$ cat src/rtl/bit_destuff.sv
// Receive-side CAN bit destuffer: removes the complementary stuff bit that follows
// every run of THRESH identical bits and flags a stuff error when it is missing.
module bit_destuff #(
    parameter int THRESH = 5,
    parameter int CNT_W  = 4
) (
    input  logic             clock,
    input  logic             reset,
    input  logic             enable,
    input  logic             sample_valid,
    input  logic             rx_bit,
    output logic             data_out,
    output logic             data_valid,
    output logic             stuff_drop,
    output logic             stuff_err,
    output logic             err_sticky,
    output logic [CNT_W-1:0] run_count
);

    typedef enum logic [1:0] {
        IDLE,
        COUNT,
        EXPECT,
        ERROR
    } state_t;

    localparam logic [CNT_W-1:0] THRESH_C = CNT_W'(THRESH);
    localparam logic [CNT_W-1:0] ONE_C    = CNT_W'(1);

    state_t           state_q;
    state_t           state_d;
    logic [CNT_W-1:0] run_d;
    logic             last_q;
    logic             last_d;
    logic [CNT_W-1:0] run_inc;

    logic dout_d;
    logic dv_d;
    logic drop_d;
    logic err_d;
    logic sticky_d;

    // Saturating increment: the run length never wraps past THRESH.
    assign run_inc = (run_count >= THRESH_C) ? THRESH_C : run_count + ONE_C;

    // State register and registered outputs.
    always_ff @(posedge clock) begin
        // NOTE: sequential state uses non-blocking assignments so every register
        // samples the pre-edge values, regardless of statement order.
        if (reset) begin
            state_q    <= IDLE;
            run_count  <= '0;
            last_q     <= 1'b1;
            data_out   <= 1'b1;
            data_valid <= 1'b0;
            stuff_drop <= 1'b0;
            stuff_err  <= 1'b0;
            err_sticky <= 1'b0;
        end else begin
            state_q    <= state_d;
            run_count  <= run_d;
            last_q     <= last_d;
            data_out   <= dout_d;
            data_valid <= dv_d;
            stuff_drop <= drop_d;
            stuff_err  <= err_d;
            err_sticky <= sticky_d;
        end
    end

    // Next-state and run tracking.
    always_comb begin
        // NOTE: every variable gets a default before any branch, so no path
        // leaves it unassigned and no latch is inferred.
        state_d = state_q;
        run_d   = run_count;
        last_d  = last_q;

        if (!enable) begin
            // Leaving the stuffing region discards any history, including a
            // pending stuff expectation at the end of the CRC sequence.
            state_d = IDLE;
            run_d   = '0;
            last_d  = 1'b1;
        end else if (sample_valid) begin
            unique case (state_q)
                IDLE: begin
                    state_d = COUNT;
                    run_d   = ONE_C;
                    last_d  = rx_bit;
                end
                COUNT: begin
                    if (rx_bit == last_q) begin
                        run_d = run_inc;
                    end else begin
                        run_d  = ONE_C;
                        last_d = rx_bit;
                    end
                    if (run_d == THRESH_C) begin
                        state_d = EXPECT;
                    end
                end
                EXPECT: begin
                    if (rx_bit != last_q) begin
                        // The stuff bit itself opens the next run.
                        state_d = COUNT;
                        run_d   = ONE_C;
                        last_d  = rx_bit;
                    end else begin
                        state_d = ERROR;
                    end
                end
                ERROR: begin
                    state_d = ERROR;
                end
                default: begin
                    state_d = IDLE;
                end
            endcase
        end
    end

    // Output decode; data_out holds its last value when nothing is emitted.
    always_comb begin
        dout_d   = data_out;
        dv_d     = 1'b0;
        drop_d   = 1'b0;
        err_d    = 1'b0;
        sticky_d = err_sticky;

        if (!enable) begin
            sticky_d = 1'b0;
            if (sample_valid) begin
                dv_d   = 1'b1;
                dout_d = rx_bit;
            end
        end else if (sample_valid) begin
            unique case (state_q)
                IDLE, COUNT: begin
                    dv_d   = 1'b1;
                    dout_d = rx_bit;
                end
                EXPECT: begin
                    if (rx_bit != last_q) begin
                        drop_d = 1'b1;
                    end else begin
                        err_d    = 1'b1;
                        sticky_d = 1'b1;
                    end
                end
                ERROR: begin
                    dv_d = 1'b0;
                end
                default: begin
                    dv_d = 1'b0;
                end
            endcase
        end
    end

endmodule

$ cat config.mk
export PLATFORM = ihp-sg13g2
export DESIGN_NAME = bit_destuff
export DESIGN_NICKNAME = d
export VERILOG_FILES = /design/src/rtl/bit_destuff.sv
export SDC_FILE = /design/constraint.sdc
export NUM_CORES = 1
export LEC_CHECK = 0
export BUFFER_PORTS_ARGS = -buffer_cell sg13g2_buf_4
export CAP_MARGIN = 20
export CORE_AREA = 18 18 81 84
export DETAILED_ROUTE_END_ITERATION = 10
export DIE_AREA = 0 0 99 102
export SETUP_SLACK_MARGIN = 0.3
export SYNTH_ARGS = -nofsm -noshare
export SYNTH_HDL_FRONTEND = slang
export SYNTH_SLANG_ARGS = --single-unit
$ cat constraint.sdc
create_clock -name clock -period 1.6 [get_ports clock]
set_input_delay 0.32 -clock clock [delete_from_list [all_inputs] [get_ports clock]]
set_output_delay 0.32 -clock clock [all_outputs]
set_load 0.02 [all_outputs]
Word level (Yosys, flattened, before mapping). Cells that the tools add are included.

Reductions and logical operators: 10. Order comparisons: 1. Mux-type cells: 23. Bitwise logic cells: 4. Equality and inequality tests: 10. Add/sub/neg operators: 1.

Operators by type and width (number): two-way mux 4 bit (6); two-way mux 1 bit (12); one-hot mux 4 bit (3 select lines) (1); one-hot mux 2 bit (4 select lines) (1); != test 2 bit, second input constant (3); AND reduction 3 bit (2); adder 4 x 1 -> 4 bit, second input constant (1); equality test 2 bit, second input constant (2); equality test 4 x 3 -> 1 bit, second input constant (1); >= comparator 4 x 3 -> 1 bit, second input constant (1); two-way mux 2 bit (2); NOT 1 bit (4); AND reduction 2 bit (2); AND reduction 4 bit (1); OR reduction 2 bit (2); OR reduction 4 bit (1); one-hot mux 1 bit (3 select lines) (1); nonzero test 3 bit (1); equality test 2 x 1 -> 1 bit, second input constant (1); zero test 2 bit (1); != test 2 x 1 -> 1 bit, second input constant (1); equality test 1 bit (1); != test 1 bit (1).

Input port bits: 5. Word-level logic and storage cells: 57. Register bits after elaboration: 12.

Longest topological paths before layout. Gate-level depths: netlist of the first run.

Depth after elaboration: 9. Gate-level depth with buffers: 4. Mapped depth without buffers: 4.

Least setup slack after synthesis of the first run. OpenSTA, ideal clock, no wires.

Path kind: input -> register. From: input port rx_bit. To: register run_count[2]. Library setup time: 0.139 ns. Cell stages on the path: 4. Path slack: 0.608 ns. Buffers on the path: 0. Arrival time: 0.853 ns. Data required time: 1.461 ns. Cells stage by stage: xnor2_1 > o21ai_1 > nand3_1 > a221oi_1.

Longest elaborated chain between the ends: 6. Elaborated cells on any way between the ends: 9. Those cells by class: eq/ne (3); mux (5); reduce/logical (1).

Ends and longest elaborated chain: start: declaration (RTL line 11) `input logic rx_bit,`; equality test 1 bit (RTL line 93) `if (rx_bit == last_q) begin`; two-way mux 4 bit (RTL line 93); two-way mux 4 bit (RTL line 86) `unique case (state_q)`; two-way mux 4 bit (RTL line 85) `end else if (sample_valid) begin`; two-way mux 4 bit (RTL line 79) `if (!enable) begin`; one-hot mux 4 bit (3 select lines) (RTL line 86); end signal: assignment (RTL line 61) `run_count <= run_d;`; end: declaration (RTL line 17) `output logic [CNT_W-1:0] run_count`.

Parallel ways exist; a longest one is shown, timed or not. The select of a mux whose other input is x is not followed. A chain may end at the register's enable or synchronous reset.

Worst setup path after layout of the first run. Ends and elaborated chain as after synthesis.

==> impl_metrics.yaml, run 1 <==
critical_path:
  critPathCaptureType: "register"
  cp_max_fo: 6
  cp.required_ps: 1630
  worstSetupStartpointType: "input port"
  path_class: "in -> reg"
  crit_arrival_ps: 1050
global_routing:
  grt.total_usage_pct: 2.63
  grt_max_degree: 9
  antenna_found_initial: 0
  overflow: 0
  grt_pass1_vias: 454
  grt_pass1_wl_um: 2770
route:
  drtAntennaViolNets: 0
  wl_um: 1670
  first_pass_iters: 5
  drt-initial-drc-count: 56
  drc: 0
  wl_per_cell_um: 20.4
  dr_total_vias: 435
  viasPerCell: 5.30
pwr:
  p_leak_nw: 175
  power_density_mw_per_mm2: 406
  ir_drop_uv: 1310
layout:
  multi_input_area_um2: 394
  regArea_um2: 539
  fillers: 277
  area_growth_pct: 27.7
  drive_gt1_share_pct: 23.2
  utilization_pct: 31.3
  final_nets: 88
  num_antenna_cells: 0
synth:
  synth_top_area_share_pct: 54.9
  synth_common_cells: "dfrbpq_1, a21oi_1, inv_1, nor2_1, o21ai_1"
  synth_area_um2: 982
  synthFlopType: "dfrbpq_1"
  synthCells: 57
  yosysUniqueCellTypes: 21
  yosys-top-cells-area: "dfrbpq_1, a21oi_1, o21ai_1"
  yosysMostFrequentCell: "dfrbpq_1"
  yosys.area.top_type: "dfrbpq_1"
  ys_warn_count: 1
  yosysSeqAreaShare_pct: 54.9
  synth-seq-cells: 11
  avgSynthCellArea_um2: 17.2
floorplan:
  fp.dieH_um: 102
  well_tap_count: 0
  num_rows: 17
  io_pins: 14
  fp.dieW_um: 99
  core_mm2: 0.00401
  floorplan.initialDensity_pct: 24.5
  dieArea_mm2: 0.0101
timing:
  hold_viol: 0
  fin_crit_sh_pct: 63.9
  slew_viol_final: 0
  drv_fanout: 0
  setup_viol: 0
  skew_ps: 2.83
  rsz0062_at_grt: "false"
  period_minus_slack_ps: 1020
  worst_pin_slew_ps: 246
  setup_tns_ps: 0
  fmax_ghz: 0.978
  worst_slack_ps: 577
  max_slew_margin_pct: 90.2
clocking:
  h-tree-depth: 1
  postCtsSetupRepairBufs: 0
  cts.sinks: 11
  ctsLongestPathBuffers: 2
  clk_latency_ps: 160
  cts_made_buffers: 3
  tritoncts: "done"
  cts_resized: 0
  root_buffer: "buf_2"
  path_clk_slew_ps: 60
  ctsHoldBuffers: 0
placed_design:
  dp_hpwl_um: 1360
  port_buffers: 12
  dp_slack_ps: 436
  gp_congestion: 0.439
worst_hold_path:
  hold_path_class: "in -> reg"
job:
  maxCapViolations: 0
run_status:
  status: "finished clean"
-- stage by stage --
step	hold slack, ps	cells	area [um^2]	power, W
final	281	82	1250	0.000509
after global routing	263	82	1250	0.000532
after CTS	273	82	1250	0.000514
after detailed placement	290	78	1220	0.000420
after global placement	288	78	1220	0.000420
after floorplan	322	67	1050	0.000404
-- sequential cells by signal (all words and copies together), names as in the netlist --
| signal | cells |
|---|---|
| run_count | 3 |
| state_q | 2 |
| data_out | 1 |
| data_valid | 1 |
| err_sticky | 1 |
| last_q | 1 |
| stuff_drop | 1 |
| stuff_err | 1 |
-- per-layer routing --
metal | up-vias | wire, um | global-route usage [%]
Metal5 | - | 0 | 0
Metal1 | 239 | - | -
Metal3 | 8 | 592 | 3.08
Metal2 | 188 | 1020 | 7.95
Metal4 | 0 | 64 | 0
-- cells by family after synthesis --
logic type,after synthesis,synth area share (%)
XOR/XNOR,2,2.96
buffers and inverters,6,3.51
AND/OR/NAND/NOR,22,20.9
multiplexers,2,4.07
flip-flops,11,54.9
AO/OA/AOI/OAI,12,12.2
other,2,1.48
-- layout make-up --
type                    count  area share, %
flip-flops and latches     11           43.0
multi-input cells          38           31.4
repair buffers             12           13.9
tie cells                  12           6.95
clock buffers               3           2.17
inverters                   5           2.17
clock inverters             1          0.434
-- worst max-delay path, cell delays in order --
cell,delay [ps]
buf_4,70
xnor2_1,180
o21ai_1,200
nand3_1,130
a221oi_1,150
-- report_power, final --
part           switching, W  internal (W)  total [W]
registers        0.00000355      0.000370   0.000374
clock network     0.0000557     0.0000393  0.0000951
logic             0.0000218     0.0000187  0.0000405
total             0.0000810      0.000428   0.000509
-- worst paths after layout --
kind	start	to	slack [ps]	depth (start not counted)
min	reset	data_valid	280	2
max reg2reg	last_q	run_count[2]	580	4
max	rx_bit	run_count[2]	580	5
min reg2reg	err_sticky	err_sticky	300	2
-- cells in the final DEF, fill, tap and decap left out --
| master | n |
|---|---|
| a21oi_1 | 5 |
| a221oi_1 | 2 |
| and3_1 | 2 |
| and4_2 | 1 |
| buf_2 | 3 |
| buf_4 | 12 |
| dfrbpq_1 | 11 |
| inv_1 | 6 |
| mux2_2 | 2 |
| nand2_1 | 1 |
| nand2b_1 | 4 |
| nand3_1 | 4 |
| nor2_1 | 5 |
| nor2b_1 | 2 |
| nor3_1 | 1 |
| o21ai_1 | 5 |
| or2_1 | 1 |
| or2_2 | 1 |
| tiehi | 11 |
| tielo | 1 |
| xnor2_1 | 1 |
| xor2_1 | 1 |
Note: power is estimated with default switching activity, not from simulation.
==> run 2, diff against run 1 <==
==> constraint.sdc (replaced) <==
create_clock -name clock -period 1.1 [get_ports clock]
set_input_delay 0.22 -clock clock [delete_from_list [all_inputs] [get_ports clock]]
set_output_delay 0.22 -clock clock [all_outputs]
set_load 0.02 [all_outputs]
==> run 2 against run 1 <==
  * Register-to-register slack got worse by 360 ps
  * Wire length increased by 11%
  * Sequential power grew 46%
  * Final cell count increased by 9.8%
  * Sequential share of layout area decreased by 2.5 points
  * First-iteration DRC count down 48%
  * Hold slack worse by 100 ps
  * Combinational power is 85% higher
  * Count of clock-buffer cells in the layout stayed put
  * Non-clock buffer count is 8 higher
  * Final area is 7.5% higher
  * Critical path type is now reg -> reg
==> impl_metrics.yaml, run 2 (same netlist as run 1, synthesis figures left out) <==
critical_path:
  cpMostUsedCell: "buf_1"
  crit_chain: "nand2b_1 -> o21ai_1 -> buf_1 -> buf_1 -> or2_2 -> a21oi_2"
  path_buf_inv: 2
  critPathCaptureType: "register"
  worstSetupStartpointType: "register"
  slowest_delay_ps: 230
  crit_arrival_ps: 940
  crit_family: "flip-flops"
  cp.required_ps: 1150
  critPathSlowestCell: "dfrbpq_2"
  cp_max_fo: 6
  path_class: "reg -> reg"
pwr:
  power_w: 0.000762
  clkPwrFrac_pct: 18.7
  ir_drop_uv: 3140
  p_sw_share_pct: 16.6
  p_leak_nw: 170
  internal_power_w: 0.000635
  combPwrFrac_pct: 9.8
  p_seq_share_pct: 71.5
  power_density_mw_per_mm2: 565
  p_switching_w: 0.000127
floorplan:
  num_rows: 17
  io_pins: 14
  fp.dieW_um: 99
  well_tap_count: 0
  floorplan.initialDensity_pct: 24.5
  fp.dieH_um: 102
  dieArea_mm2: 0.0101
  core_mm2: 0.00401
timing:
  rsz0062_at_grt: "true"
  period_minus_slack_ps: 888
  slew_viol_final: 0
  fmax_ghz: 1.13
  drv_fanout: 0
  setup_tns_ps: 0
  fin_crit_sh_pct: 80.7
  skew_ps: 9.74
  worst_slack_ps: 212
  max_slew_margin_pct: 92.7
  setup_viol: 0
  worst_pin_slew_ps: 183
  hold_viol: 0
clocking:
  cts.sinks: 11
  ctsLongestPathBuffers: 2
  clk_latency_ps: 170
  root_buffer: "buf_2"
  path_clk_slew_ps: 70
  ctsHoldBuffers: 0
  cts_made_buffers: 3
  h-tree-depth: 1
  tritoncts: "done"
layout:
  largest_reg_flops: 3
  final_nets: 96
  num_antenna_cells: 0
  top_register: "run_count"
  top_regs: "run_count (3), state_q (2)"
  final_cell_mix: "buf_4, tiehi, dfrbpq_1"
  drive_gt1_share_pct: 30.0
  final_common_cell: "buf_4"
  area_growth_pct: 37.3
job:
  maxCapViolations: 0
worst_hold_path:
  hold_path_class: "in -> reg"
placed_design:
  dp_slack_ps: 120
  gp_congestion: 0.480
  dp_hpwl_um: 1320
  port_buffers: 12
global_routing:
  grt_pass1_vias: 470
  grt_pass1_wl_um: 3020
  overflow: 0
  antenna_found_initial: 0
  grt_max_degree: 9
  grt.total_usage_pct: 2.89
run_status:
  status: "finished clean"
route:
  first_pass_iters: 4
  drtAntennaViolNets: 0
  wl_per_cell_um: 20.7
  wl_um: 1860
  drc: 0
  dr_total_vias: 442
  viasPerCell: 4.91
  drt-initial-drc-count: 29
## run 2: metal layers
layer,share of wire (%),routed length [um],track usage [%]
Metal2,57,1060,6.96
Metal3,43,799,4.79
Metal4,0.11,2,0
Metal5,0,0,0
## run 2: worst paths after layout
check / slack, ps / to / cells after the start / startpoint
max: 210 / run_count[1] / 6 / state_q[0]
max reg2reg: 210 / run_count[1] / 6 / state_q[0]
min: 180 / data_valid / 2 / reset
min reg2reg: 310 / err_sticky / 2 / err_sticky
## run 2: power by group through the flow
stage	clock network [W]	logic, W	registers (W)
CTS	0.000146	0.0000653	0.000544
global route	0.000166	0.0000828	0.000544
global placement	0	0.0000594	0.000553
floorplan	0	0.0000319	0.000555
finish	0.000142	0.0000750	0.000545
detailed placement	0	0.0000591	0.000553
## run 2: worst register-to-register path: stages (launching register included)
cell      delay [ps]
dfrbpq_2         230
nand2b_1          90
o21ai_1           90
buf_1             90
buf_1             70
or2_2            130
a21oi_2           70
## run 2: metrics by stage
step	hold WS (ps)	instances	area [um^2]	util, %
6_report	179	90	1350	33.6
3_5_place_dp	292	79	1230	30.6
3_3_place_gp	289	79	1230	30.6
4_1_cts	180	88	1310	32.7
5_1_grt	171	90	1350	33.6
2_1_floorplan	273	67	1050	-
## run 2: repair_timing
action | CTS | global route
resized for setup | 5 | 4
hold endpoints to repair | 0 | 0
setup buffers | 5 | 2
pin swaps | 3 | 7
cloned | 0 | 0
setup endpoints to repair | 6 | 8
## run 2: layout make-up
type | instances | area (um^2)
Fill cell | 281 | 2660
Sequential cell | 11 | 546
Multi-Input combinational cell | 38 | 405
Timing Repair Buffer | 20 | 250
Tie cell | 12 | 87.1
Clock buffer | 3 | 27.2
Inverter | 5 | 27.2
Clock inverter | 1 | 5.44
